--- config.mk ---
export PLATFORM = asap7
export DESIGN_NAME = tqvp_rebeccargb_bin2bcd_flat
export DESIGN_NICKNAME = d
export VERILOG_FILES = /design/src/rtl/tqvp_rebeccargb_bin2bcd_if.sv /design/src/rtl/tqvp_rebeccargb_bin2bcd.sv /design/src/flat_wrapper.sv
export SDC_FILE = /design/constraint.sdc
export NUM_CORES = 1
export LEC_CHECK = 0
export ABC_AREA = 1
export ABC_CLOCK_PERIOD_IN_PS = 482
export BUFFER_PORTS_ARGS = -buffer_cell BUFx2_ASAP7_75t_R
export CAP_MARGIN = 25
export CORE_AREA = 1.5 1.5 12.4 12.7
export CORNER = WC
export CTS_BUF_LIST = BUFx16f_ASAP7_75t_R
export CTS_CLUSTER_SIZE = 12
export DETAILED_ROUTE_END_ITERATION = 8
export DIE_AREA = 0 0 13.9 14.2
export HOLD_SLACK_MARGIN = 6.0
export PLACE_DENSITY_LB_ADDON = 0.3
export SLEW_MARGIN = 20
export SYNTH_ARGS = -nofsm -noshare
export SYNTH_HDL_FRONTEND = slang
export SYNTH_SLANG_ARGS = --single-unit
--- constraint.sdc ---
# times in ps, capacitances in fF
create_clock -name clk -period 482 [get_ports clk]
set_input_delay 24.1 -clock clk [delete_from_list [all_inputs] [get_ports clk]]
set_output_delay 24.1 -clock clk [all_outputs]
set_load 2 [all_outputs]
--- src/rtl/tqvp_rebeccargb_bin2bcd_if.sv ---
// Peripheral register bus for the bin2bcd block.
// Address/strobe/write data in, combinational read data out.
interface tqvp_rebeccargb_bin2bcd_if;
    logic [3:0] address;
    logic       data_write;
    logic [7:0] data_in;
    logic [7:0] data_out;

    modport master (
        output address, data_write, data_in,
        input  data_out
    );

    modport slave (
        input  address, data_write, data_in,
        output data_out
    );
endinterface

--- src/rtl/tqvp_rebeccargb_bin2bcd.sv ---
// Binary to packed BCD converter, one double-dabble step per clock.
// Feeds a selected digit and its blanking flag to the digit decoder.
module tqvp_rebeccargb_bin2bcd #(
    parameter int BIN_W = 16,
    parameter int NDIG  = 5
) (
    input  logic       clk,
    input  logic       rst_n,
    input  logic [7:0] ui_in,
    output logic [7:0] uo_out,
    tqvp_rebeccargb_bin2bcd_if.slave bus,
    output logic [3:0] digit_out,
    output logic       digit_blank,
    output logic       digit_valid
);
    localparam int RW = 4 * NDIG;
    localparam int SW = RW + BIN_W;
    localparam int CW = $clog2(BIN_W + 1);

    typedef enum logic {
        ST_IDLE,
        ST_CONV
    } state_t;

    state_t          state, state_d;
    logic [BIN_W-1:0] bin, bin_d;
    logic [RW-1:0]   res;
    logic [SW-1:0]   sh, sh_adj, sh_nx;
    logic [CW-1:0]   cnt;
    logic [2:0]      sel;
    logic            lzb, valid, busy;
    logic            start, done;
    logic            wr_lo, wr_hi, wr_ctl, wr_sel;
    logic [31:0]     res_x;

    wire unused_ui = &{1'b0, ui_in};

    always_comb begin
        wr_lo  = 1'b0;
        wr_hi  = 1'b0;
        wr_ctl = 1'b0;
        wr_sel = 1'b0;
        if (bus.data_write) begin
            unique case (bus.address)
                4'h0:    wr_lo  = 1'b1;
                4'h1:    wr_hi  = 1'b1;
                4'h2:    wr_ctl = 1'b1;
                4'h3:    wr_sel = 1'b1;
                default: ;
            endcase
        end
    end

    assign start = wr_hi | (wr_ctl & bus.data_in[0]);

    // START must see the byte written in the same cycle
    always_comb begin
        bin_d = bin;
        if (wr_lo)
            bin_d[7:0] = bus.data_in;
        if (wr_hi)
            bin_d[BIN_W-1:8] = bus.data_in[BIN_W-9:0];
    end

    // Nibble adds wrap at 4 bits; no carry between digits
    always_comb begin
        sh_adj = sh;
        for (int i = 0; i < NDIG; i++) begin
            if (sh[BIN_W+4*i +: 4] >= 4'd5)
                sh_adj[BIN_W+4*i +: 4] = sh[BIN_W+4*i +: 4] + 4'd3;
        end
        sh_nx = {sh_adj[SW-2:0], 1'b0};
    end

    always_comb begin
        state_d = state;
        done    = 1'b0;
        unique case (state)
            ST_IDLE: begin
                if (start)
                    state_d = ST_CONV;
            end
            ST_CONV: begin
                if (start)
                    state_d = ST_CONV;
                else if (cnt == CW'(1)) begin
                    state_d = ST_IDLE;
                    done    = 1'b1;
                end
            end
            default: state_d = ST_IDLE;
        endcase
    end

    assign busy = (state == ST_CONV);

    always_ff @(posedge clk) begin
        if (!rst_n)
            state <= ST_IDLE;
        else
            state <= state_d;
    end

    always_ff @(posedge clk) begin
        if (!rst_n) begin
            bin   <= '0;
            res   <= '0;
            sh    <= '0;
            cnt   <= '0;
            sel   <= '0;
            lzb   <= 1'b0;
            valid <= 1'b0;
        end else begin
            bin <= bin_d;
            if (wr_ctl)
                lzb <= bus.data_in[1];
            if (wr_sel)
                sel <= bus.data_in[2:0];
            if (start) begin
                sh  <= SW'(bin_d);
                cnt <= CW'(BIN_W);
            end else if (busy) begin
                sh  <= sh_nx;
                cnt <= cnt - 1'b1;
            end
            if (done) begin
                res   <= sh_nx[SW-1:BIN_W];
                valid <= 1'b1;
            end
        end
    end

    assign res_x = 32'(res);

    // Blank only when this digit and everything above it are zero
    always_comb begin
        digit_out   = 4'd0;
        digit_blank = 1'b1;
        if (sel < 3'(NDIG)) begin
            digit_out   = res_x[{sel, 2'b00} +: 4];
            digit_blank = lzb & valid & (sel != 3'd0) &
                          ((res_x >> {sel, 2'b00}) == 32'd0);
        end
    end

    assign digit_valid = valid & ~busy;
    assign uo_out = {busy, valid, digit_blank, 1'b0, digit_out};

    always_comb begin
        unique case (bus.address)
            4'h0:    bus.data_out = res_x[7:0];
            4'h1:    bus.data_out = res_x[15:8];
            4'h2:    bus.data_out = {busy, valid, lzb, 1'b0, res_x[19:16]};
            4'h3:    bus.data_out = {digit_blank, 3'b000, digit_out};
            default: bus.data_out = 8'h00;
        endcase
    end
endmodule

--- src/flat_wrapper.sv ---
// flat-port wrapper written by rule: the top's interface ports become plain ports
module tqvp_rebeccargb_bin2bcd_flat 
#(
    parameter int BIN_W = 16,
    parameter int NDIG  = 5
)
  (clk, rst_n, ui_in, uo_out, digit_out, digit_blank, digit_valid, bus_address, bus_data_write, bus_data_in, bus_data_out);
  tqvp_rebeccargb_bin2bcd_if bus_i ();
  input  logic clk;
  input  logic rst_n;
  input  logic [7:0] ui_in;
  output logic [7:0] uo_out;
  output logic [3:0] digit_out;
  output logic digit_blank;
  output logic digit_valid;
  input wire logic [$bits(bus_i.address)-1:0] bus_address;
  input wire logic [$bits(bus_i.data_write)-1:0] bus_data_write;
  input wire logic [$bits(bus_i.data_in)-1:0] bus_data_in;
  output wire logic [$bits(bus_i.data_out)-1:0] bus_data_out;
  assign bus_i.address = bus_address;
  assign bus_i.data_write = bus_data_write;
  assign bus_i.data_in = bus_data_in;
  assign bus_data_out = bus_i.data_out;
  tqvp_rebeccargb_bin2bcd #(.BIN_W(BIN_W), .NDIG(NDIG)) u_core (.clk(clk), .rst_n(rst_n), .ui_in(ui_in), .uo_out(uo_out), .bus(bus_i), .digit_out(digit_out), .digit_blank(digit_blank), .digit_valid(digit_valid));
endmodule
--- asap7_excerpts/config.mk ---
# Some lines of asap7/config.mk
# A value set with ?= is a default, which the design's own settings replace.
export DONT_USE_CELLS          = *x1p*_ASAP7* *xp*_ASAP7*
export DONT_USE_CELLS          += SDF* ICG*
export IO_PLACER_H             ?= M4
export IO_PLACER_V             ?= M5
export MIN_ROUTING_LAYER       ?= M2
export MIN_CLK_ROUTING_LAYER   ?= M4
export MAX_ROUTING_LAYER       ?= M7
--- asap7_excerpts/tech.lef ---
# Some lines of asap7/lef/asap7_tech_1x_201209.lef
LAYER M2
  TYPE ROUTING ;
  DIRECTION HORIZONTAL ;
  WIDTH 0.018 ;
  PITCH 0.045 0.036 ;
END M2
LAYER M3
  TYPE ROUTING ;
  DIRECTION VERTICAL ;
  PITCH 0.036 ;
  WIDTH 0.018 ;
END M3
LAYER M4
  TYPE ROUTING ;
  DIRECTION HORIZONTAL ;
  PITCH 0.048 ;
  WIDTH 0.024 ;
END M4
LAYER M5
  TYPE ROUTING ;
  DIRECTION VERTICAL ;
  PITCH 0.048 ;
  WIDTH 0.024 ;
END M5
LAYER M6
  TYPE ROUTING ;
  DIRECTION HORIZONTAL ;
  PITCH 0.064 ;
  WIDTH 0.032 ;
END M6
LAYER M7
  TYPE ROUTING ;
  DIRECTION VERTICAL ;
  PITCH 0.064 ;
  WIDTH 0.032 ;
  TYPE ROUTING ;
  DIRECTION VERTICAL ;
END M7
# Some lines of asap7/lef/asap7sc7p5t_28_R_1x_220121a.lef
SITE asap7sc7p5t
  CLASS CORE ;
  SIZE 0.054 BY 0.270 ;
END asap7sc7p5t
--- asap7_excerpts/setRC.tcl ---
# Some lines of asap7/setRC.tcl
# Resistance in kohm and capacitance in fF, per um of wire. Final timing uses extracted values instead.
set_layer_rc -layer M2 -resistance 4.62311E-02 -capacitance 1.84542E-01
set_layer_rc -layer M3 -resistance 3.63251E-02 -capacitance 1.53955E-01
set_layer_rc -layer M4 -resistance 2.03083E-02 -capacitance 1.89434E-01
set_layer_rc -layer M5 -resistance 1.93005E-02 -capacitance 1.71593E-01
set_layer_rc -layer M6 -resistance 1.18619E-02 -capacitance 1.76146E-01
set_layer_rc -layer M7 -resistance 1.25311E-02 -capacitance 1.47030E-01
set_wire_rc -signal -resistance 3.23151E-02 -capacitance 1.73323E-01
set_wire_rc -clock -resistance 5.13971E-02 -capacitance 1.44549E-01
--- asap7_excerpts/cells.lib ---
/* Excerpt of the cell library that the flow read, with its values unchanged. It holds, for a
   selection of cell families, the type with the most instances after synthesis of run 1. Some cells
   of the worst setup path after layout of run 1 are included. Delay tables are given for some arcs
   of that path. All files have the units and conditions of the first. Other cells, attributes and
   tables are omitted. */
/* asap7/lib/NLDM/asap7sc7p5t_AO_RVT_SS_nldm_211120.lib.gz */
library (asap7sc7p5t_AO_RVT_SS_nldm_211120) {
  delay_model : table_lookup;
  capacitive_load_unit (1,ff);
  leakage_power_unit : "1pW";
  time_unit : "1ps";
  voltage_unit : "1V";
  nom_temperature : 100;
  nom_voltage : 0.63;
  operating_conditions (PVT_0P63V_100C) {
    process : 1;
    temperature : 100;
    voltage : 0.63;
  }
  cell (AO21x1_ASAP7_75t_R) {
    area : 0.08748;
    leakage_power () {
      value : 1595.57;
    }
    pin (Y) {
      direction : output;
      function : "(A1 * A2) + (B)";
      max_capacitance : 46.08;
    }
    pin (A1) {
      direction : input;
      capacitance : 0.514506;
      rise_capacitance : 0.514506;
      fall_capacitance : 0.50706;
    }
    pin (A2) {
      direction : input;
      capacitance : 0.528252;
      rise_capacitance : 0.528014;
      fall_capacitance : 0.528252;
    }
    pin (B) {
      direction : input;
      capacitance : 0.529141;
      rise_capacitance : 0.525341;
      fall_capacitance : 0.529141;
    }
  }
}
/* asap7/lib/NLDM/asap7sc7p5t_INVBUF_RVT_SS_nldm_220122.lib.gz */
library (asap7sc7p5t_INVBUF_RVT_SS_nldm_211120) {
  cell (INVx1_ASAP7_75t_R) {
    area : 0.04374;
    leakage_power () {
      value : 707.158;
    }
    pin (Y) {
      direction : output;
      function : "!A";
      max_capacitance : 46.08;
    }
    pin (A) {
      direction : input;
      capacitance : 0.578766;
      rise_capacitance : 0.578766;
      fall_capacitance : 0.578112;
    }
  }
}
/* asap7/lib/NLDM/asap7sc7p5t_SEQ_RVT_SS_nldm_220123.lib */
library (asap7sc7p5t_SEQ_RVT_SS_nldm_220123) {
  cell (DFFHQNx1_ASAP7_75t_R) {
    area : 0.2916;
    leakage_power () {
      value : 3148.24;
    }
    pin (QN) {
      direction : output;
      function : "IQN";
      max_capacitance : 46.08;
    }
    pin (CLK) {
      direction : input;
      capacitance : 0.446638;
      rise_capacitance : 0.446567;
      fall_capacitance : 0.446638;
    }
    pin (D) {
      direction : input;
      capacitance : 0.524726;
      rise_capacitance : 0.524726;
      fall_capacitance : 0.518657;
    }
    ff (IQN,IQNN) {
      clocked_on : "CLK";
      next_state : "!D";
    }
  }
}
/* asap7/lib/NLDM/asap7sc7p5t_SIMPLE_RVT_SS_nldm_211120.lib.gz */
library (asap7sc7p5t_SIMPLE_RVT_SS_nldm_211120) {
  lu_table_template (delay_template_7x7_x1) {
    variable_1 : input_net_transition;
    variable_2 : total_output_net_capacitance;
  }
  cell (NAND2x1_ASAP7_75t_R) {
    area : 0.08748;
    pin (Y) {
      direction : output;
      function : "(!A) + (!B)";
      max_capacitance : 46.08;
      timing () {
        related_pin : "A";
        timing_sense : negative_unate;
        timing_type : combinational;
        cell_rise (delay_template_7x7_x1) {
          index_1 ("5, 10, 20, 40, 80, 160, 320");
          index_2 ("0.72, 1.44, 2.88, 5.76, 11.52, 23.04, 46.08");
          values ( \
            "15.0962, 19.883, 29.2549, 47.7918, 84.6969, 158.391, 305.688", \
            "16.7544, 21.5823, 30.9931, 49.4975, 86.3887, 160.096, 307.408", \
            "20.3222, 25.1208, 34.5319, 53.1347, 90.0094, 163.691, 310.89", \
            "27.0473, 32.5429, 42.1174, 60.3528, 97.3364, 171.251, 318.23", \
            "36.5192, 44.0199, 56.3233, 75.6876, 112.783, 186.234, 333.076", \
            "49.6106, 59.9014, 76.6312, 102.907, 143.096, 216.843, 363.528", \
            "67.8863, 81.7722, 104.887, 140.586, 195.538, 278.349, 425.004" \
          );
        }
      }
    }
    pin (A) {
      direction : input;
      capacitance : 0.924899;
      rise_capacitance : 0.924899;
      fall_capacitance : 0.89242;
    }
    pin (B) {
      direction : input;
      capacitance : 0.924444;
      rise_capacitance : 0.924352;
      fall_capacitance : 0.924444;
    }
  }
  cell (NOR2x1_ASAP7_75t_R) {
    area : 0.08748;
    leakage_power () {
      value : 1352.53;
    }
    pin (Y) {
      direction : output;
      function : "(!A * !B)";
      max_capacitance : 46.08;
      timing () {
        related_pin : "B";
        timing_sense : negative_unate;
        timing_type : combinational;
        cell_fall (delay_template_7x7_x1) {
          index_1 ("5, 10, 20, 40, 80, 160, 320");
          index_2 ("0.72, 1.44, 2.88, 5.76, 11.52, 23.04, 46.08");
          values ( \
            "10.1934, 13.9223, 20.9734, 34.9962, 62.8774, 118.555, 229.875", \
            "11.8605, 15.5936, 22.746, 36.7519, 64.6009, 120.45, 231.687", \
            "15.4593, 19.281, 26.4083, 40.5106, 68.3756, 124.102, 235.211", \
            "20.5977, 25.8017, 33.9297, 48.0459, 75.9674, 131.651, 242.712", \
            "27.8939, 35.2207, 46.3748, 63.4005, 91.3216, 146.939, 257.706", \
            "38.4387, 48.4326, 64.1508, 87.6635, 122.453, 178.686, 287.481", \
            "53.7454, 67.3051, 89.0294, 120.683, 169.392, 239.551, 352.34" \
          );
        }
      }
    }
    pin (A) {
      direction : input;
      capacitance : 0.940205;
      rise_capacitance : 0.913092;
      fall_capacitance : 0.940205;
    }
    pin (B) {
      direction : input;
      capacitance : 0.955654;
      rise_capacitance : 0.955654;
      fall_capacitance : 0.953931;
    }
  }
}
## Word-level counts from Yosys, hierarchy flattened

Index checks and enable logic that the tools add are counted.

| storage, ports and cells | value |
|---|---|
| word-level logic and storage cells | 70 |
| output and inout bits | 22 |
| register bits after elaboration | 83 |
| input bits | 23 |

| cells by class | value |
|---|---|
| shift-type cells | 2 |
| eq/ne operators | 4 |
| bitwise gates (word level) | 8 |
| reductions and logical operators | 5 |
| $add $sub $neg | 6 |
| muxes and demuxes | 29 |
| order comparisons | 6 |

Operators by type and width:

| cell | number |
|---|---|
| zero test 32 bit | 1 |
| two-way mux 16 bit | 2 |
| one-hot mux 8 bit (4 select lines) | 1 |
| indexed part select 32 x 6 -> 4 bit | 1 |
| right shift 20 x 5 -> 32 bit | 1 |
| greater-or-equal comparator 4 x 3 -> 1 bit, second input constant | 5 |
| two-way mux 4 bit | 5 |
| adder 4 x 2 -> 4 bit, second input constant | 4 |
| two-way mux 8 bit | 2 |
| two-way mux 1 bit | 15 |
| two-way mux 5 bit | 2 |
| == test 4 x 2 -> 1 bit, second input constant | 2 |
| bitwise AND 1 bit | 5 |
| == test 5 x 1 -> 1 bit, second input constant | 1 |
| subtractor 5 x 1 -> 5 bit, second input constant | 1 |
| == test 4 x 1 -> 1 bit, second input constant | 1 |
| zero test 4 bit | 1 |
| adder 3 x 2 -> 3 bit, second input constant | 1 |
| less-than comparator 3 bit, second input constant | 1 |
| two-way mux 3 bit | 1 |
| nonzero test 3 bit | 1 |
| inverter 1 bit | 2 |
| one-hot mux 1 bit (2 select lines) | 1 |
| nonzero test 2 bit | 1 |
| other kinds (2) | 2 |

## Longest topological paths before layout

Gate-level depths: netlist of run 1.

| logic depth | value |
|---|---|
| word-level depth | 7 |
| depth in mapped cells | 11 |
| depth with buffers taken out | 9 |

## Least setup slack after synthesis of run 1

OpenSTA, ideal clock, no wires.

| timing | value |
|---|---|
| path kind | register to output |
| start | register u_core.sel[1] |
| end | output uo_out[5] |
| cell stages (with the launch flop) | 12 |
| required time | 457.9 ps |
| slack | 79.0 ps |
| buffers on the path | 2 |
| arrival time | 379.0 ps |
| path through | DFFHQNx1 -> BUFx2 -> INVx1 -> OAI21x1 -> NOR2x1 -> OAI21x1 -> NAND2x1 -> NAND2x1 -> NOR2x1 -> AOI21x1 -> INVx1 -> BUFx2 |

| on the way | value |
|---|---|
| cells in the longest elaborated chain, start to end | 4 |
| elaborated cells between the ends (all ways) | 7 |
| classes of those cells | 1 x order compare; 1 x shift; 1 x mux; 2 x bitwise; 2 x reduce/logical |

RTL lines:

| element | RTL line | text |
|---|---|---|
| start, declared | tqvp_rebeccargb_bin2bcd.sv:30 | `logic [2:0] sel;` |
| start signal, assigned | tqvp_rebeccargb_bin2bcd.sv:118 | `sel <= bus.data_in[2:0];` |
| right shift 20 x 5 -> 32 bit or nonzero test 3 bit (tied branches) | tqvp_rebeccargb_bin2bcd.sv:142, tqvp_rebeccargb_bin2bcd.sv:141 |  |
| zero test 32 bit or bitwise AND 1 bit (tied branches) | tqvp_rebeccargb_bin2bcd.sv:142, tqvp_rebeccargb_bin2bcd.sv:141 |  |
| bitwise AND 1 bit | tqvp_rebeccargb_bin2bcd.sv:141 | `digit_blank = lzb & valid & (sel != 3'd0) &` |
| two-way mux 1 bit (*) | tqvp_rebeccargb_bin2bcd.sv:139 | `if (sel < 3'(NDIG)) begin` |
| end, declared | flat_wrapper.sv:12 | `output logic [7:0] uo_out;` |

Mark *: on every way between the ends. The rest lies on a longest branch, timed or not.

## Worst setup path after layout of run 1

| timing | value |
|---|---|
| start | register u_core.sel[0] |
| end | output digit_blank |

| on the way | value |
|---|---|
| cells in the longest elaborated chain, start to end | 4 |
| elaborated cells between the ends (all ways) | 7 |
| classes of those cells | 1 x order compare; 1 x shift; 1 x mux; 2 x bitwise; 2 x reduce/logical |

RTL lines:

| element | RTL line | text |
|---|---|---|
| right shift 20 x 5 -> 32 bit or nonzero test 3 bit (tied branches) | tqvp_rebeccargb_bin2bcd.sv:142, tqvp_rebeccargb_bin2bcd.sv:141 |  |
| zero test 32 bit or bitwise AND 1 bit (tied branches) | tqvp_rebeccargb_bin2bcd.sv:142, tqvp_rebeccargb_bin2bcd.sv:141 |  |
| bitwise AND 1 bit | tqvp_rebeccargb_bin2bcd.sv:141 |  |
| two-way mux 1 bit (*) | tqvp_rebeccargb_bin2bcd.sv:139 |  |
| end, declared | flat_wrapper.sv:14 | `output logic digit_blank;` |

Marked as above.

## Use of the excerpt's cells after synthesis of run 1

Instances and area:

| cell | number | total area (um^2) |
|---|---|---|
| NOR2x1 | 94 | 8.223 |
| DFFHQNx1 | 83 | 24.203 |
| INVx1 | 73 | 3.193 |
| AO21x1 | 52 | 4.549 |
| NAND2x1 | 28 | 2.449 |
| types not in the excerpt (24) | 248 | 27.367 |
| all cells | 578 | 69.984 |

## Worst setup path after layout of run 1, arc by arc

Loads are pin plus wire capacitance. Wire resistance can move a delay away from a plain table lookup.

| start of the path | value |
|---|---|
| path kind | register to output |
| clock arrival at the launching flip-flop | 66.2 ps |

Arcs:

| cell | pins | edges | wire delay to the input (ps) | input transition (ps) | fanout | output load (fF) | arc delay (ps) |
|---|---|---|---|---|---|---|---|
| DFFHQNx1 | CLK to QN | rise to rise | 0.0 | 16.3 | 3 | 2.93 | 93.4 |
| INVx2 | A to Y | rise to fall | 0.2 | 60.0 | 8 | 8.21 | 43.2 |
| NOR2x1 | B to Y | fall to rise | 1.8 | 55.8 | 1 | 0.96 | 24.8 |
| NOR2x1 | A to Y | rise to fall | 0.0 | 31.6 | 1 | 1.26 | 24.2 |
| OAI21x1 | A1 to Y | fall to rise | 0.2 | 24.0 | 1 | 1.08 | 23.0 |
| NAND2x1 | B to Y | rise to fall | 0.1 | 37.8 | 2 | 1.65 | 23.1 |
| NAND2x1 | A to Y | fall to rise | 0.1 | 26.1 | 1 | 1.36 | 26.8 |
| NOR2x1 | B to Y | rise to fall | 0.2 | 31.6 | 1 | 1.23 | 21.7 |
| AOI21x1 | A2 to Y | fall to rise | 0.2 | 23.5 | 2 | 2.44 | 30.6 |
| INVx1 | A to Y | rise to fall | 0.2 | 50.6 | 2 | 1.21 | 23.8 |
| BUFx2 | A to Y | fall to fall | 0.1 | 24.6 | 1 | 2.22 | 37.0 |

| at the end point | value |
|---|---|
| arrival time | 441.2 ps |
| required time | 457.9 ps |
| slack | 16.7 ps |

==> impl_results.md, run 1 <==
- WL/cell: 1.796 µm
- CTS Buf Count: 9
- Largest fanout on the critical path: 8
- Port bufs: 35
- Average cell area after synthesis: 0.1211 µm²
- Cell taking the most area after synthesis: DFFHQNx1
- Net count, final: 623
- Share of layout cells above drive strength 1: 24.96%
- Pre-antenna DRT Iters: 3
- Yosys cell types: 29
- Maximum VDD drop: roughly 4.3 mV
- Status: complete, no violations
- Post-synthesis cell count: 578
- Async SR Flop Fraction: 0%
- Count leader, synth: NOR2x1
- Top post-synthesis cells by count: NOR2x1 (94), DFFHQNx1 (83), INVx1 (73), AO21x1 (52), OAI21x1 (50)
- Synthesis-stage register bit count: 83
- Critical Path Start Type: register
- Dpl hpwl: 915.6 µm
- DR DRC count: 0
- H-tree depth: 3
- Design Power: 0.3846 mW
- Final setup TNS: 0 ps
- Min Hold Slack: 20.87 ps
- Gr busiest metal: M3
- Crit path required time: 458 ps
- Critical path capture point type: primary output
- Die height: 14.20 µm
- Synth warn: 1
- M4 Use GR: 2.384%
- Syn Std Cell Area: 69.98 µm²
- Min-delay worst type: input pin to register
- CTS clock-pin slew for the worst setup and hold paths: 18 ps
- Period utilisation layout: 96.53%
- Number of I/O pins: 45
- Fin. max-slew vios: 0
- Diode count: 0
- Pwr dens: between 4000 and 5000 nW/µm²
- CTS tree: built
- Critical path class: register to primary output
- Placed Area: around 73 µm²
- Top cell type's share of synthesized area: between 30% and 40%
- Post-Route Utilization: 64.39%
- CTS Root Cell: BUFx16f
- Worst-margin pin slew: 232.8 ps
- Gr usage total: slightly below 8%
- Grt ovf: 0
- # rows: 41
- Top cells by area, synth: DFFHQNx1 (35%), NOR2x1 (12%), OAI21x1 (8.3%)
- Hold Violations, Final: 0
- Worst skew pair latency: 67 ps
- Unrepaired setup endpoints after global routing: true
- Storage element area: 24.22 µm²
- Worst Skew: between 5 and 6 ps
- Core area: 120.2 µm²
- First-pass GRT wire length: 2033 µm
- Final critical-path required period: 465.3 ps
- Static Leak: 1087 nW
- Final Wtd Congestion: approximately 0.54
- Number of vias per cell: 6.713
- Die outline width: 13.90 µm
- Multi-input logic area: roughly 39 µm²
- DP Cell Count: 666
- # clock sinks: 83
- Final WL: 1234 µm
- Top FF cell, synth: DFFHQNx1
- Via count: 4612
- M2 usage: 16.78%
- GR Layer Usage M3: 17.07%
- Final ANT Viol Nets: 0
- Syn Nets: 601
- Largest net degree at the start of global routing: 34
- Final non-filler cell area: 77.36 µm²
- Final worst setup slack: 16.72 ps
- Setup violators final: 0
- Vias in the first global route: 4401
- Seq/Total Area, Yosys: 34.58%
- Place WS: 72.79 ps
- Initial Util: about three fifths
- Max Freq: 2.149 GHz
- Slew headroom: 27.26%
- Max Cap Viol: 0
- Critical Path AT: 441 ps
- First DRT Iteration DRCs: 97
- Die ar.: 197.4 µm²
- Filler instances: between 600 and 700
- CTS Buffer Depth: 2
- Syn-to-layout area delta: 10.54%
- Fin cells: between 600 and 700
[power breakdown]
group | leakage (nW) | switching [mW] | internal (mW)
registers | 211 | 0.00188 | 0.166
logic | 799 | 0.0196 | 0.0117
clock network | 77.4 | 0.0690 | 0.115
[layer usage]
| layer | up-vias | wire, µm |
|---|---|---|
| M1 | 1905 | - |
| M2 | 2520 | 480 |
| M3 | 157 | 658 |
| M4 | 30 | 66 |
| M5 | 0 | 29 |
| M6 | 0 | 0 |
| M7 | - | 0 |
[repair_timing]
item	in CTS	in global routing
pin swaps	0	0
resized for setup	2	5
hold endpoints to repair	1	0
endpoints found under the setup margin	2	3
hold buffers	1	0
setup buffers	0	2
[cell type report]
| cell class | instances | share of cell area, % |
|---|---|---|
| tap | 82 | 3.091 |
| timing repair buffer | 53 | 5.729 |
| tie | 1 | 0.05654 |
| clock inverter | 6 | 0.5842 |
| sequential | 83 | 31.30 |
| clock buffer | 10 | 4.146 |
| multi-input combinational | 378 | 50.75 |
| inverter | 74 | 4.335 |
[cells by family (layout without fill, tap and decap cells)]
| kind of cell | Yosys count | after routing | synth area share, % |
|---|---|---|---|
| AND/OR/NAND/NOR | 192 | 192 | 25.06 |
| AO/OA/AOI/OAI | 175 | 175 | 28.52 |
| buffers and inverters | 116 | 143 | 9.250 |
| flip-flops | 83 | 83 | 34.58 |
| XOR/XNOR | 11 | 11 | 2.521 |
| other | 1 | 1 | 0.06250 |
[sequential cells by signal (all words and copies together), names as in the netlist]
name,flops
u_core.sh,36
u_core.res,20
u_core.bin,16
u_core.cnt,5
u_core.sel,3
u_core.busy,1
u_core.lzb,1
u_core.valid,1
[layout by cell type (no fill, tap or decap), types with 2 or more instances in the layout]
master	Yosys	routed
AND2x2	42	42
AND3x1	15	15
AO21x1	52	52
AO221x1	5	5
AO22x1	6	6
AOI211x1	18	18
AOI21x1	23	23
BUFx16f	0	10
BUFx2	35	44
BUFx3	5	2
BUFx6f	0	5
DFFHQNx1	83	82
INVx1	73	69
INVx2	0	4
INVx3	0	5
NAND2x1	28	28
NAND3x1	5	5
NOR2x1	94	94
NOR2x2	2	2
OA211x2	3	3
OA21x2	17	17
OAI21x1	50	50
OR3x1	2	2
XNOR2x2	5	5
XOR2x2	6	6
[critical path, stage by stage, from the launching register on]
cell and delay, ps:
DFFHQNx1 93, INVx2 43, NOR2x1 25, NOR2x1 24, OAI21x1 23, NAND2x1 23, NAND2x1 27, NOR2x1 22
AOI21x1 31, INVx1 24, BUFx2 37
[final timing paths]
check / start / to / slack, ps / cells after the start
hold reg to reg: u_core.valid / u_core.valid / 88 / 1
setup reg to reg: u_core.busy / u_core.sh[15] / 97 / 7
setup / recovery: u_core.sel[0] / digit_blank / 17 / 10
hold / removal: bus_data_in[3] / u_core.bin[3] / 21 / 4
No activity file was read; power rests on OpenSTA's default activity.
==> run 2: changes to the inputs <==
Settings changed: ABC_AREA 1 to not set, CORE_AREA 1.5 1.5 12.4 12.7 to 1.5 1.5 12.4 12.6, DIE_AREA 0 0 13.9 14.2 to 0 0 13.9 14.1.
==> run 2 against run 1 <==
  * Combinational power fell by 6%
  * Sequential power hardly changed
  * Design area decreased by 6.9%
  * Utilization down 2.9 points
  * Critical path depth shrank 3
  * Register-to-register slack got worse by 69 ps
  * Non-clock buffer count is 4 lower
  * Sequential share of layout area is 2.3 points higher
  * Area after synthesis shrank 0.60%
==> impl_results.md, run 2 <==
- Status: complete, no violations (unchanged)
- Crit path required time: 458 ps (about the same)
- Internal: 0.2850 mW (was 0.2931 mW)
- Min-delay worst type: input pin to register (unchanged)
- Syn-to-layout area delta: 3.563% (was 10.54%)
- Top FF cell, synth: DFFHQNx1 (unchanged)
- Vias in the first global route: 4130 (was 4401)
- Psw: 0.08439 mW (was 0.09047 mW)
- Post-synthesis cell count: 554 (was 578)
- Hold Violations, Final: 0 (unchanged)
- Die height: 14.10 µm (was 14.20 µm)
- CTS tree: built (unchanged)
- Cts hold-fix bufs: 0 (was 1)
- WL/cell: 1.930 µm (was 1.796 µm)
- Final setup TNS: 0 ps (unchanged)
- Place WS: 34.92 ps (was 72.79 ps)
- Cell taking the most area after synthesis: DFFHQNx1 (unchanged)
- CTS Buf Count: 9 (unchanged)
- Average cell area after synthesis: 0.1256 µm² (was 0.1211 µm²)
- Placed Area: 68.37 µm² (was 72.96 µm²)
- Worst Path Buf+Inv: 2 (was 3)
- Min Hold Slack: 11.44 ps (was 20.87 ps)
- Dpl hpwl: 843.4 µm (was 915.6 µm)
- Async SR Flop Fraction: 0% (unchanged)
- Syn Nets: 577 (was 601)
- Biggest regs: u_core.sh: 36 flops, u_core.res: 20 flops, u_core.bin: 16 flops (unchanged)
- Via count: 4509 (was 4612)
- Port bufs: 35 (unchanged)
- Sw Share: 22.78% (was 23.52%)
- Most flops, register: u_core.sh (unchanged)
- M3 wire len: 580 µm (was 658 µm)
- Yosys cell types: 37 (was 29)
- H-tree depth: 3 (unchanged)
- Synthesis-stage register bit count: 83 (unchanged)
- Final ANT Viol Nets: 0 (unchanged)
- Comb power frac: 8.2% (was 8.4%)
- # clock sinks: 83 (unchanged)
- Static Leak: 1035 nW (was 1087 nW)
- Critical path class: register to primary output (unchanged)
- Cells along the critical path: BUFx6f > AND2x2 > AO21x1 > AO221x1 > AND3x1 > AO32x1 > BUFx2 (was INVx2 > NOR2x1 > NOR2x1 > OAI21x1 > NAND2x1 > NAND2x1 > NOR2x1 > AOI21x1 > INVx1 > BUFx2)
- Die outline width: 13.90 µm (unchanged)
- Seq pwr share: 46.1% (was 43.8%)
- Number of vias per cell: 7.392 (was 6.713)
- Critical path capture point type: primary output (unchanged)
- Commonest non-fill, non-tap cells in the layout: DFFHQNx1 (82), NAND2x1 (70), OA211x2 (62), INVx1 (46), BUFx2 (42) (was NOR2x1 (94), DFFHQNx1 (82), INVx1 (69), AO21x1 (52), OAI21x1 (50))
- Critical Path AT: 447 ps (was 441 ps)
- Worst-margin pin slew: 212.1 ps (was 232.8 ps)
- Final Wtd Congestion: 0.5336 (was 0.5397)
- Maximum VDD drop: 3.012 mV (was 4.348 mV)
- Design Power: 0.3705 mW (was 0.3846 mW)
- Syn Std Cell Area: 69.56 µm² (was 69.98 µm²)
- Final non-filler cell area: 72.04 µm² (was 77.36 µm²)
- Unrepaired setup endpoints after global routing: true (unchanged)
- Critical Path Max Stage Delay: 98 ps (was 93 ps)
- CTS Root Cell: BUFx16f (unchanged)
- Core area: 117.2 µm² (was 120.2 µm²)
- First-pass GRT wire length: 1962 µm (was 2033 µm)
- # rows: 40 (was 41)
- Fin. max-slew vios: 0 (unchanged)
- Top cell type's share of synthesized area: 34.79% (was 34.58%)
- Setup violators final: 0 (unchanged)
- Share of layout cells above drive strength 1: 38.87% (was 24.96%)
- First DRT Iteration DRCs: 149 (was 97)
- Number of I/O pins: 45 (unchanged)
- Max Cap Viol: 0 (unchanged)
- Power share of the clock group: 45.7% (was 47.9%)
- Top post-synthesis cells by count: DFFHQNx1 (83), BUFx2 (81), NAND2x1 (70), OA211x2 (62), INVx1 (46) (was NOR2x1 (94), DFFHQNx1 (83), INVx1 (73), AO21x1 (52), OAI21x1 (50))
- WL M2: 480 µm (unchanged)
- Critical Path Start Type: register (unchanged)
- Pre-antenna DRT Iters: 3 (unchanged)
- Kind of cell adding the most delay to the critical path: compound AO/OA/AOI/OAI gates (was simple AND/OR/NAND/NOR gates)
- Period utilisation layout: 97.80% (was 96.53%)
- Max Freq: 2.121 GHz (was 2.149 GHz)
- Largest net degree at the start of global routing: 63 (was 34)
- Count leader, synth: DFFHQNx1 (was NOR2x1)
- Seq/Total Area, Yosys: 34.79% (was 34.58%)
- Net count, final: 548 (was 623)
- Gr usage total: 7.467% (was 7.916%)
- Final critical-path required period: 471.4 ps (was 465.3 ps)
- Worst Skew: 7.041 ps (was 5.948 ps)
- Diode count: 0 (unchanged)
- Largest fanout on the critical path: 11 (was 8)
- Max FFs per register: 36 (unchanged)
- Slew headroom: 33.73% (was 27.26%)
- Top cells by area, synth: DFFHQNx1 (35%), OA211x2 (10%), NAND2x1 (8.8%) (was DFFHQNx1 (35%), NOR2x1 (12%), OAI21x1 (8.3%))
- Grt ovf: 0 (unchanged)
- Final worst setup slack: 10.61 ps (was 16.72 ps)
- Initial Util: 59.34% (was 58.25%)
- M4 Routed Length: 87 µm (was 66 µm)
- Commonest non-fill, non-tap cell in the layout: DFFHQNx1 (was NOR2x1)
- CTS Buffer Depth: 2 (unchanged)
- Pwr dens: 5143 nW/µm² (was 4972 nW/µm²)
- Worst skew pair latency: 68 ps (was 67 ps)
- CTS clock-pin slew for the worst setup and hold paths: 17 ps (was 18 ps)
- Synth warn: 1 (unchanged)
- Final WL: 1177 µm (was 1234 µm)
- Slowest-stage cell, CP: DFFHQNx1 (unchanged)
- Die ar.: 196.0 µm² (was 197.4 µm²)
- DR DRC count: 0 (unchanged)
run 2: final timing paths:
path	start	to	slack, ps	cells past startpoint
max	u_core.sel[1]	digit_blank	11	7
min	bus_data_in[5]	u_core.bin[5]	11	2
min reg2reg	u_core.res[2]	u_core.res[2]	112	1
max reg2reg	u_core.cnt[2]	u_core.res[2]	28	6
run 2: layer usage:
layer  vias to the layer above  track usage (%)  part of all wire, %
M7                           -                0                    0
M6                           0                0                    0
M5                           0            2.150                  2.5
M4                          27            2.225                  7.4
M3                         187            14.66                   49
M2                        2466            17.35                   41
M1                        1829                -                    -
run 2: kinds of logic after synthesis:
group | after synthesis | share of synthesized area (%)
flops | 83 | 34.79
buf+inv | 135 | 13.10
xor+xnor | 11 | 2.536
simple gates | 154 | 20.44
compound gates | 170 | 29.07
other cells | 1 | 0.06288
run 2: per-stage QoR:
stage,utilization (%),std cells
floorplan,-,554
global placement,58.32,591
detailed placement,58.32,591
CTS,61.19,607
global route,61.46,610
finish,61.46,610
run 2: power by group through the flow:
stage	logic, mW	clock network, mW	registers [mW]
3_5_place_dp	0.0299	0	0.175
2_1_floorplan	0.0275	0	0.175
6_report	0.0303	0.169	0.171
4_1_cts	0.0301	0.170	0.171
3_3_place_gp	0.0296	0	0.175
5_1_grt	0.0320	0.176	0.171
run 2: layout make-up:
type	count	area, µm²
multi-input cells	335	36.20
fillers	621	45.18
clock inverters	7	0.4520
flip-flops and latches	83	24.23
well taps	80	2.333
tie cells	1	0.04374
repair buffers	49	3.849
clock buffers	9	2.887
inverters	46	2.041
run 2: what timing repair did:
action	4_1_cts	5_1_grt
pin swaps	0	0
endpoints found under the setup margin	3	3
setup buffers	0	3
gates resized for setup	2	2
==> run 3: changes to the inputs <==
Settings changed: CORE_AREA 1.5 1.5 12.4 12.6 to 1.5 1.5 17.4 17.6, DIE_AREA 0 0 13.9 14.1 to 0 0 18.9 19.1.
==> run 3 against run 2 <==
  * Register-to-register slack better by 18 ps
  * Sequential cell count is the same
  * Power up 1.4%
  * Count of clock-buffer cells in the layout stayed put
  * Die area grew 84%
  * Sequential power about the same
  * Worst setup slack gained 4.3 ps
  * Largest power group is now clock
==> impl_results.md, run 3 (same netlist as run 2, synthesis figures left out) <==
- Unrepaired setup endpoints after global routing: false (was true)
- # rows: 59 (was 40)
- Pre-antenna DRT Iters: 4 (was 3)
- M2 usage: 11.12% (was 17.35%)
- Commonest non-fill, non-tap cell in the layout: DFFHQNx1 (unchanged)
- Slew headroom: 28.73% (was 33.73%)
- Maximum VDD drop: 1.993 mV (was 3.012 mV)
- Largest net degree at the start of global routing: 63 (unchanged)
- Max FFs per register: 36 (unchanged)
- Final WL: 1361 µm (was 1177 µm)
- First DRT Iteration DRCs: 196 (was 149)
- Most used cell, CP: BUFx3
- Die outline width: 18.90 µm (was 13.90 µm)
- Grt ovf: 0 (unchanged)
- Most flops, register: u_core.sh (unchanged)
- GR Layer Usage M3: 8.758% (was 14.66%)
- Number of I/O pins: 45 (unchanged)
- Worst-margin pin slew: 228.1 ps (was 212.1 ps)
- FF-to-FF setup slack: 47 ps (was 28 ps)
- Core area: 252.9 µm² (was 117.2 µm²)
- Critical path class: register to primary output (unchanged)
- Initial Util: 27.50% (was 59.34%)
- M3 wire len: 638 µm (was 580 µm)
- CTS tree: built (unchanged)
- Commonest non-fill, non-tap cells in the layout: DFFHQNx1 (80), NAND2x1 (69), OA211x2 (62), BUFx2 (45), INVx1 (44) (was DFFHQNx1 (82), NAND2x1 (70), OA211x2 (62), INVx1 (46), BUFx2 (42))
- Final critical-path required period: 467.1 ps (was 471.4 ps)
- Worst Skew: 5.299 ps (was 7.041 ps)
- Diode count: 0 (unchanged)
- Final non-filler cell area: 73.60 µm² (was 72.04 µm²)
- Crit path required time: 458 ps (about the same)
- Setup crit start: u_core.sel[1] (unchanged)
- Cts hold-fix bufs: 0 (unchanged)
- M4 Use GR: 1.202% (was 2.225%)
- Hold Violations, Final: 0 (unchanged)
- Die ar.: 361.0 µm² (was 196.0 µm²)
- Die height: 19.10 µm (was 14.10 µm)
- Critical path capture point type: primary output (unchanged)
- Vias in the first global route: 4264 (was 4130)
- Port bufs: 35 (unchanged)
- CTS Root Cell: BUFx16f (unchanged)
- Final Wtd Congestion: 0.5371 (was 0.5336)
- R2R depth: 6 (unchanged)
- Min-delay worst type: input pin to register (unchanged)
- M4 Routed Length: 89 µm (was 87 µm)
- Status: complete, no violations (unchanged)
- Period utilisation layout: 96.90% (was 97.80%)
- Final setup TNS: 0 ps (unchanged)
- Largest fanout on the critical path: 3 (was 11)
- Max Cap Viol: 0 (unchanged)
- Crit Reg-Reg Startpoint: u_core.cnt[2] (unchanged)
- Critical Path Max Stage Delay: 84 ps (was 98 ps)
- CTS Buffer Depth: 2 (unchanged)
- CTS clock-pin slew for the worst setup and hold paths: 18 ps (was 17 ps)
- Setup violators final: 0 (unchanged)
- Cells along the critical path: BUFx3 > BUFx2 > OA211x2 > OAI21x1 > AND5x1 > AO21x1 > BUFx3 (was BUFx6f > AND2x2 > AO21x1 > AO221x1 > AND3x1 > AO32x1 > BUFx2)
- Final ANT Viol Nets: 0 (unchanged)
- Net count, final: 550 (was 548)
- Worst r2r dst: u_core.res[4] (was u_core.res[2])
- Fin. max-slew vios: 0 (unchanged)
- Dpl hpwl: 951.3 µm (was 843.4 µm)
- WHS Endpoint: u_core.bin[5] (unchanged)
- Share of layout cells above drive strength 1: 40.04% (was 38.87%)
- Worst Path Buf+Inv: 3 (was 2)
- Filler instances: 1130 (was 621)
- Kind of cell adding the most delay to the critical path: compound AO/OA/AOI/OAI gates (unchanged)
- Critical Path Start Type: register (unchanged)
- Via count: 4679 (was 4509)
- First-pass GRT wire length: 2192 µm (was 1962 µm)
- Hold Crit Start: bus_data_in[5] (unchanged)
- DR DRC count: 0 (unchanged)
- Gr busiest metal: M2 (unchanged)
- Number of vias per cell: 7.198 (was 7.392)
- Slowest-stage cell, CP: DFFHQNx1 (unchanged)
- Critical Path AT: 443 ps (was 447 ps)
- # clock sinks: 83 (unchanged)
- Biggest regs: u_core.sh: 36 flops, u_core.res: 20 flops, u_core.bin: 16 flops (unchanged)
- Fin cells: 650 (was 610)
- Syn-to-layout area delta: 5.806% (was 3.563%)
- Max Freq: 2.141 GHz (was 2.121 GHz)
- Gr usage total: 4.591% (was 7.467%)
- H-tree depth: 3 (unchanged)
- Worst skew pair latency: 67 ps (was 68 ps)
- WL/cell: 2.094 µm (was 1.930 µm)
- CTS Buf Count: 9 (unchanged)
- Placed Area: 69.43 µm² (was 68.37 µm²)
- Worst hold stages: 2 (unchanged)
- Design Power: 0.3756 mW (was 0.3705 mW)
- Static Leak: 1040 nW (was 1035 nW)
- DP Cell Count: 629 (was 591)
- WL M2: 604 µm (was 480 µm)
- Pwr dens: 5103 nW/µm² (was 5143 nW/µm²)
-- run 3: changes by cell type in the layout (fill, tap and decap cells not counted) --
| cell | previous run | this run |
|---|---|---|
| DFFHQNx1 | 82 | 80 |
| INVx5 | 1 | 2 |
| INVx2 | 4 | 5 |
| BUFx3 | 3 | 4 |
| NAND2x1 | 70 | 69 |
| DFFHQNx2 | 0 | 2 |
| NAND2x2 | 0 | 1 |
| CKINVDCx5p33 | 0 | 1 |
| BUFx2 | 42 | 45 |
| INVx3 | 2 | 1 |
| BUFx5 | 2 | 1 |
| BUFx6f | 2 | 1 |
| INVx1 | 46 | 44 |
-- run 3: report_power, final --
| part | total, mW | switching, mW | internal [mW] |
|---|---|---|---|
| Combinational | 0.0308 | 0.0163 | 0.0136 |
| Clock | 0.174 | 0.0690 | 0.105 |
| Sequential | 0.171 | 0.00297 | 0.168 |
-- run 3: worst max-delay path by stage --
| stage | depth (start not counted) | to | slack (ps) |
|---|---|---|---|
| final | 7 | bus_data_out[7] | 15 |
| after global routing | 7 | bus_data_out[7] | 0.2 |
| after CTS | 7 | bus_data_out[7] | 0.7 |
| after detailed placement | 6 | bus_data_out[7] | 37 |
| after global placement | 6 | bus_data_out[7] | 45 |
| after floorplan | 8 | uo_out[5] | 58 |
-- run 3: routing by layer --
| metal | part of all wire, % | up-vias |
|---|---|---|
| M1 | - | 1833 |
| M2 | 44 | 2612 |
| M3 | 47 | 209 |
| M4 | 6.5 | 25 |
| M5 | 2.1 | 0 |
| M6 | 0 | 0 |
| M7 | 0 | - |
-- run 3: repair_timing --
action | 4_1_cts | 5_1_grt
pin swaps | 0 | 2
gates resized for setup | 4 | 3
setup buffers | 4 | 1
setup endpoints to repair | 3 | 3
-- run 3: cell type report --
cell class / instances / area [µm²] / share of cell area, %
Timing Repair Buffer: 51 / 3.893 / 5.289
Sequential cell: 83 / 24.26 / 32.96
Multi-Input combinational cell: 335 / 36.26 / 49.27
Tie cell: 1 / 0.04374 / 0.05943
Tap cell: 118 / 3.441 / 4.675
Clock buffer: 9 / 2.887 / 3.922
Clock inverter: 7 / 0.7436 / 1.010
Inverter: 46 / 2.070 / 2.813
-- run 3: worst register-to-register path, delay by kind of cell (launching register included) --
family,cells,stage delay (ps)
AO/OA/AOI/OAI,1,55
buffers and inverters,2,89
flip-flops,1,89
AND/OR/NAND/NOR,3,193
-- run 3: through the flow --
| stage | worst slack (ps) | hold WS, ps | util (%) |
|---|---|---|---|
| 5_1_grt | 0.2442 | 9.518 | 29.10 |
| 4_1_cts | 0.7107 | 9.182 | 29.06 |
| 2_1_floorplan | 57.80 | 65.42 | - |
| 3_5_place_dp | 37.00 | 84.30 | 27.45 |
| 6_report | 14.94 | 12.35 | 29.10 |
| 3_3_place_gp | 44.74 | 83.63 | 27.45 |
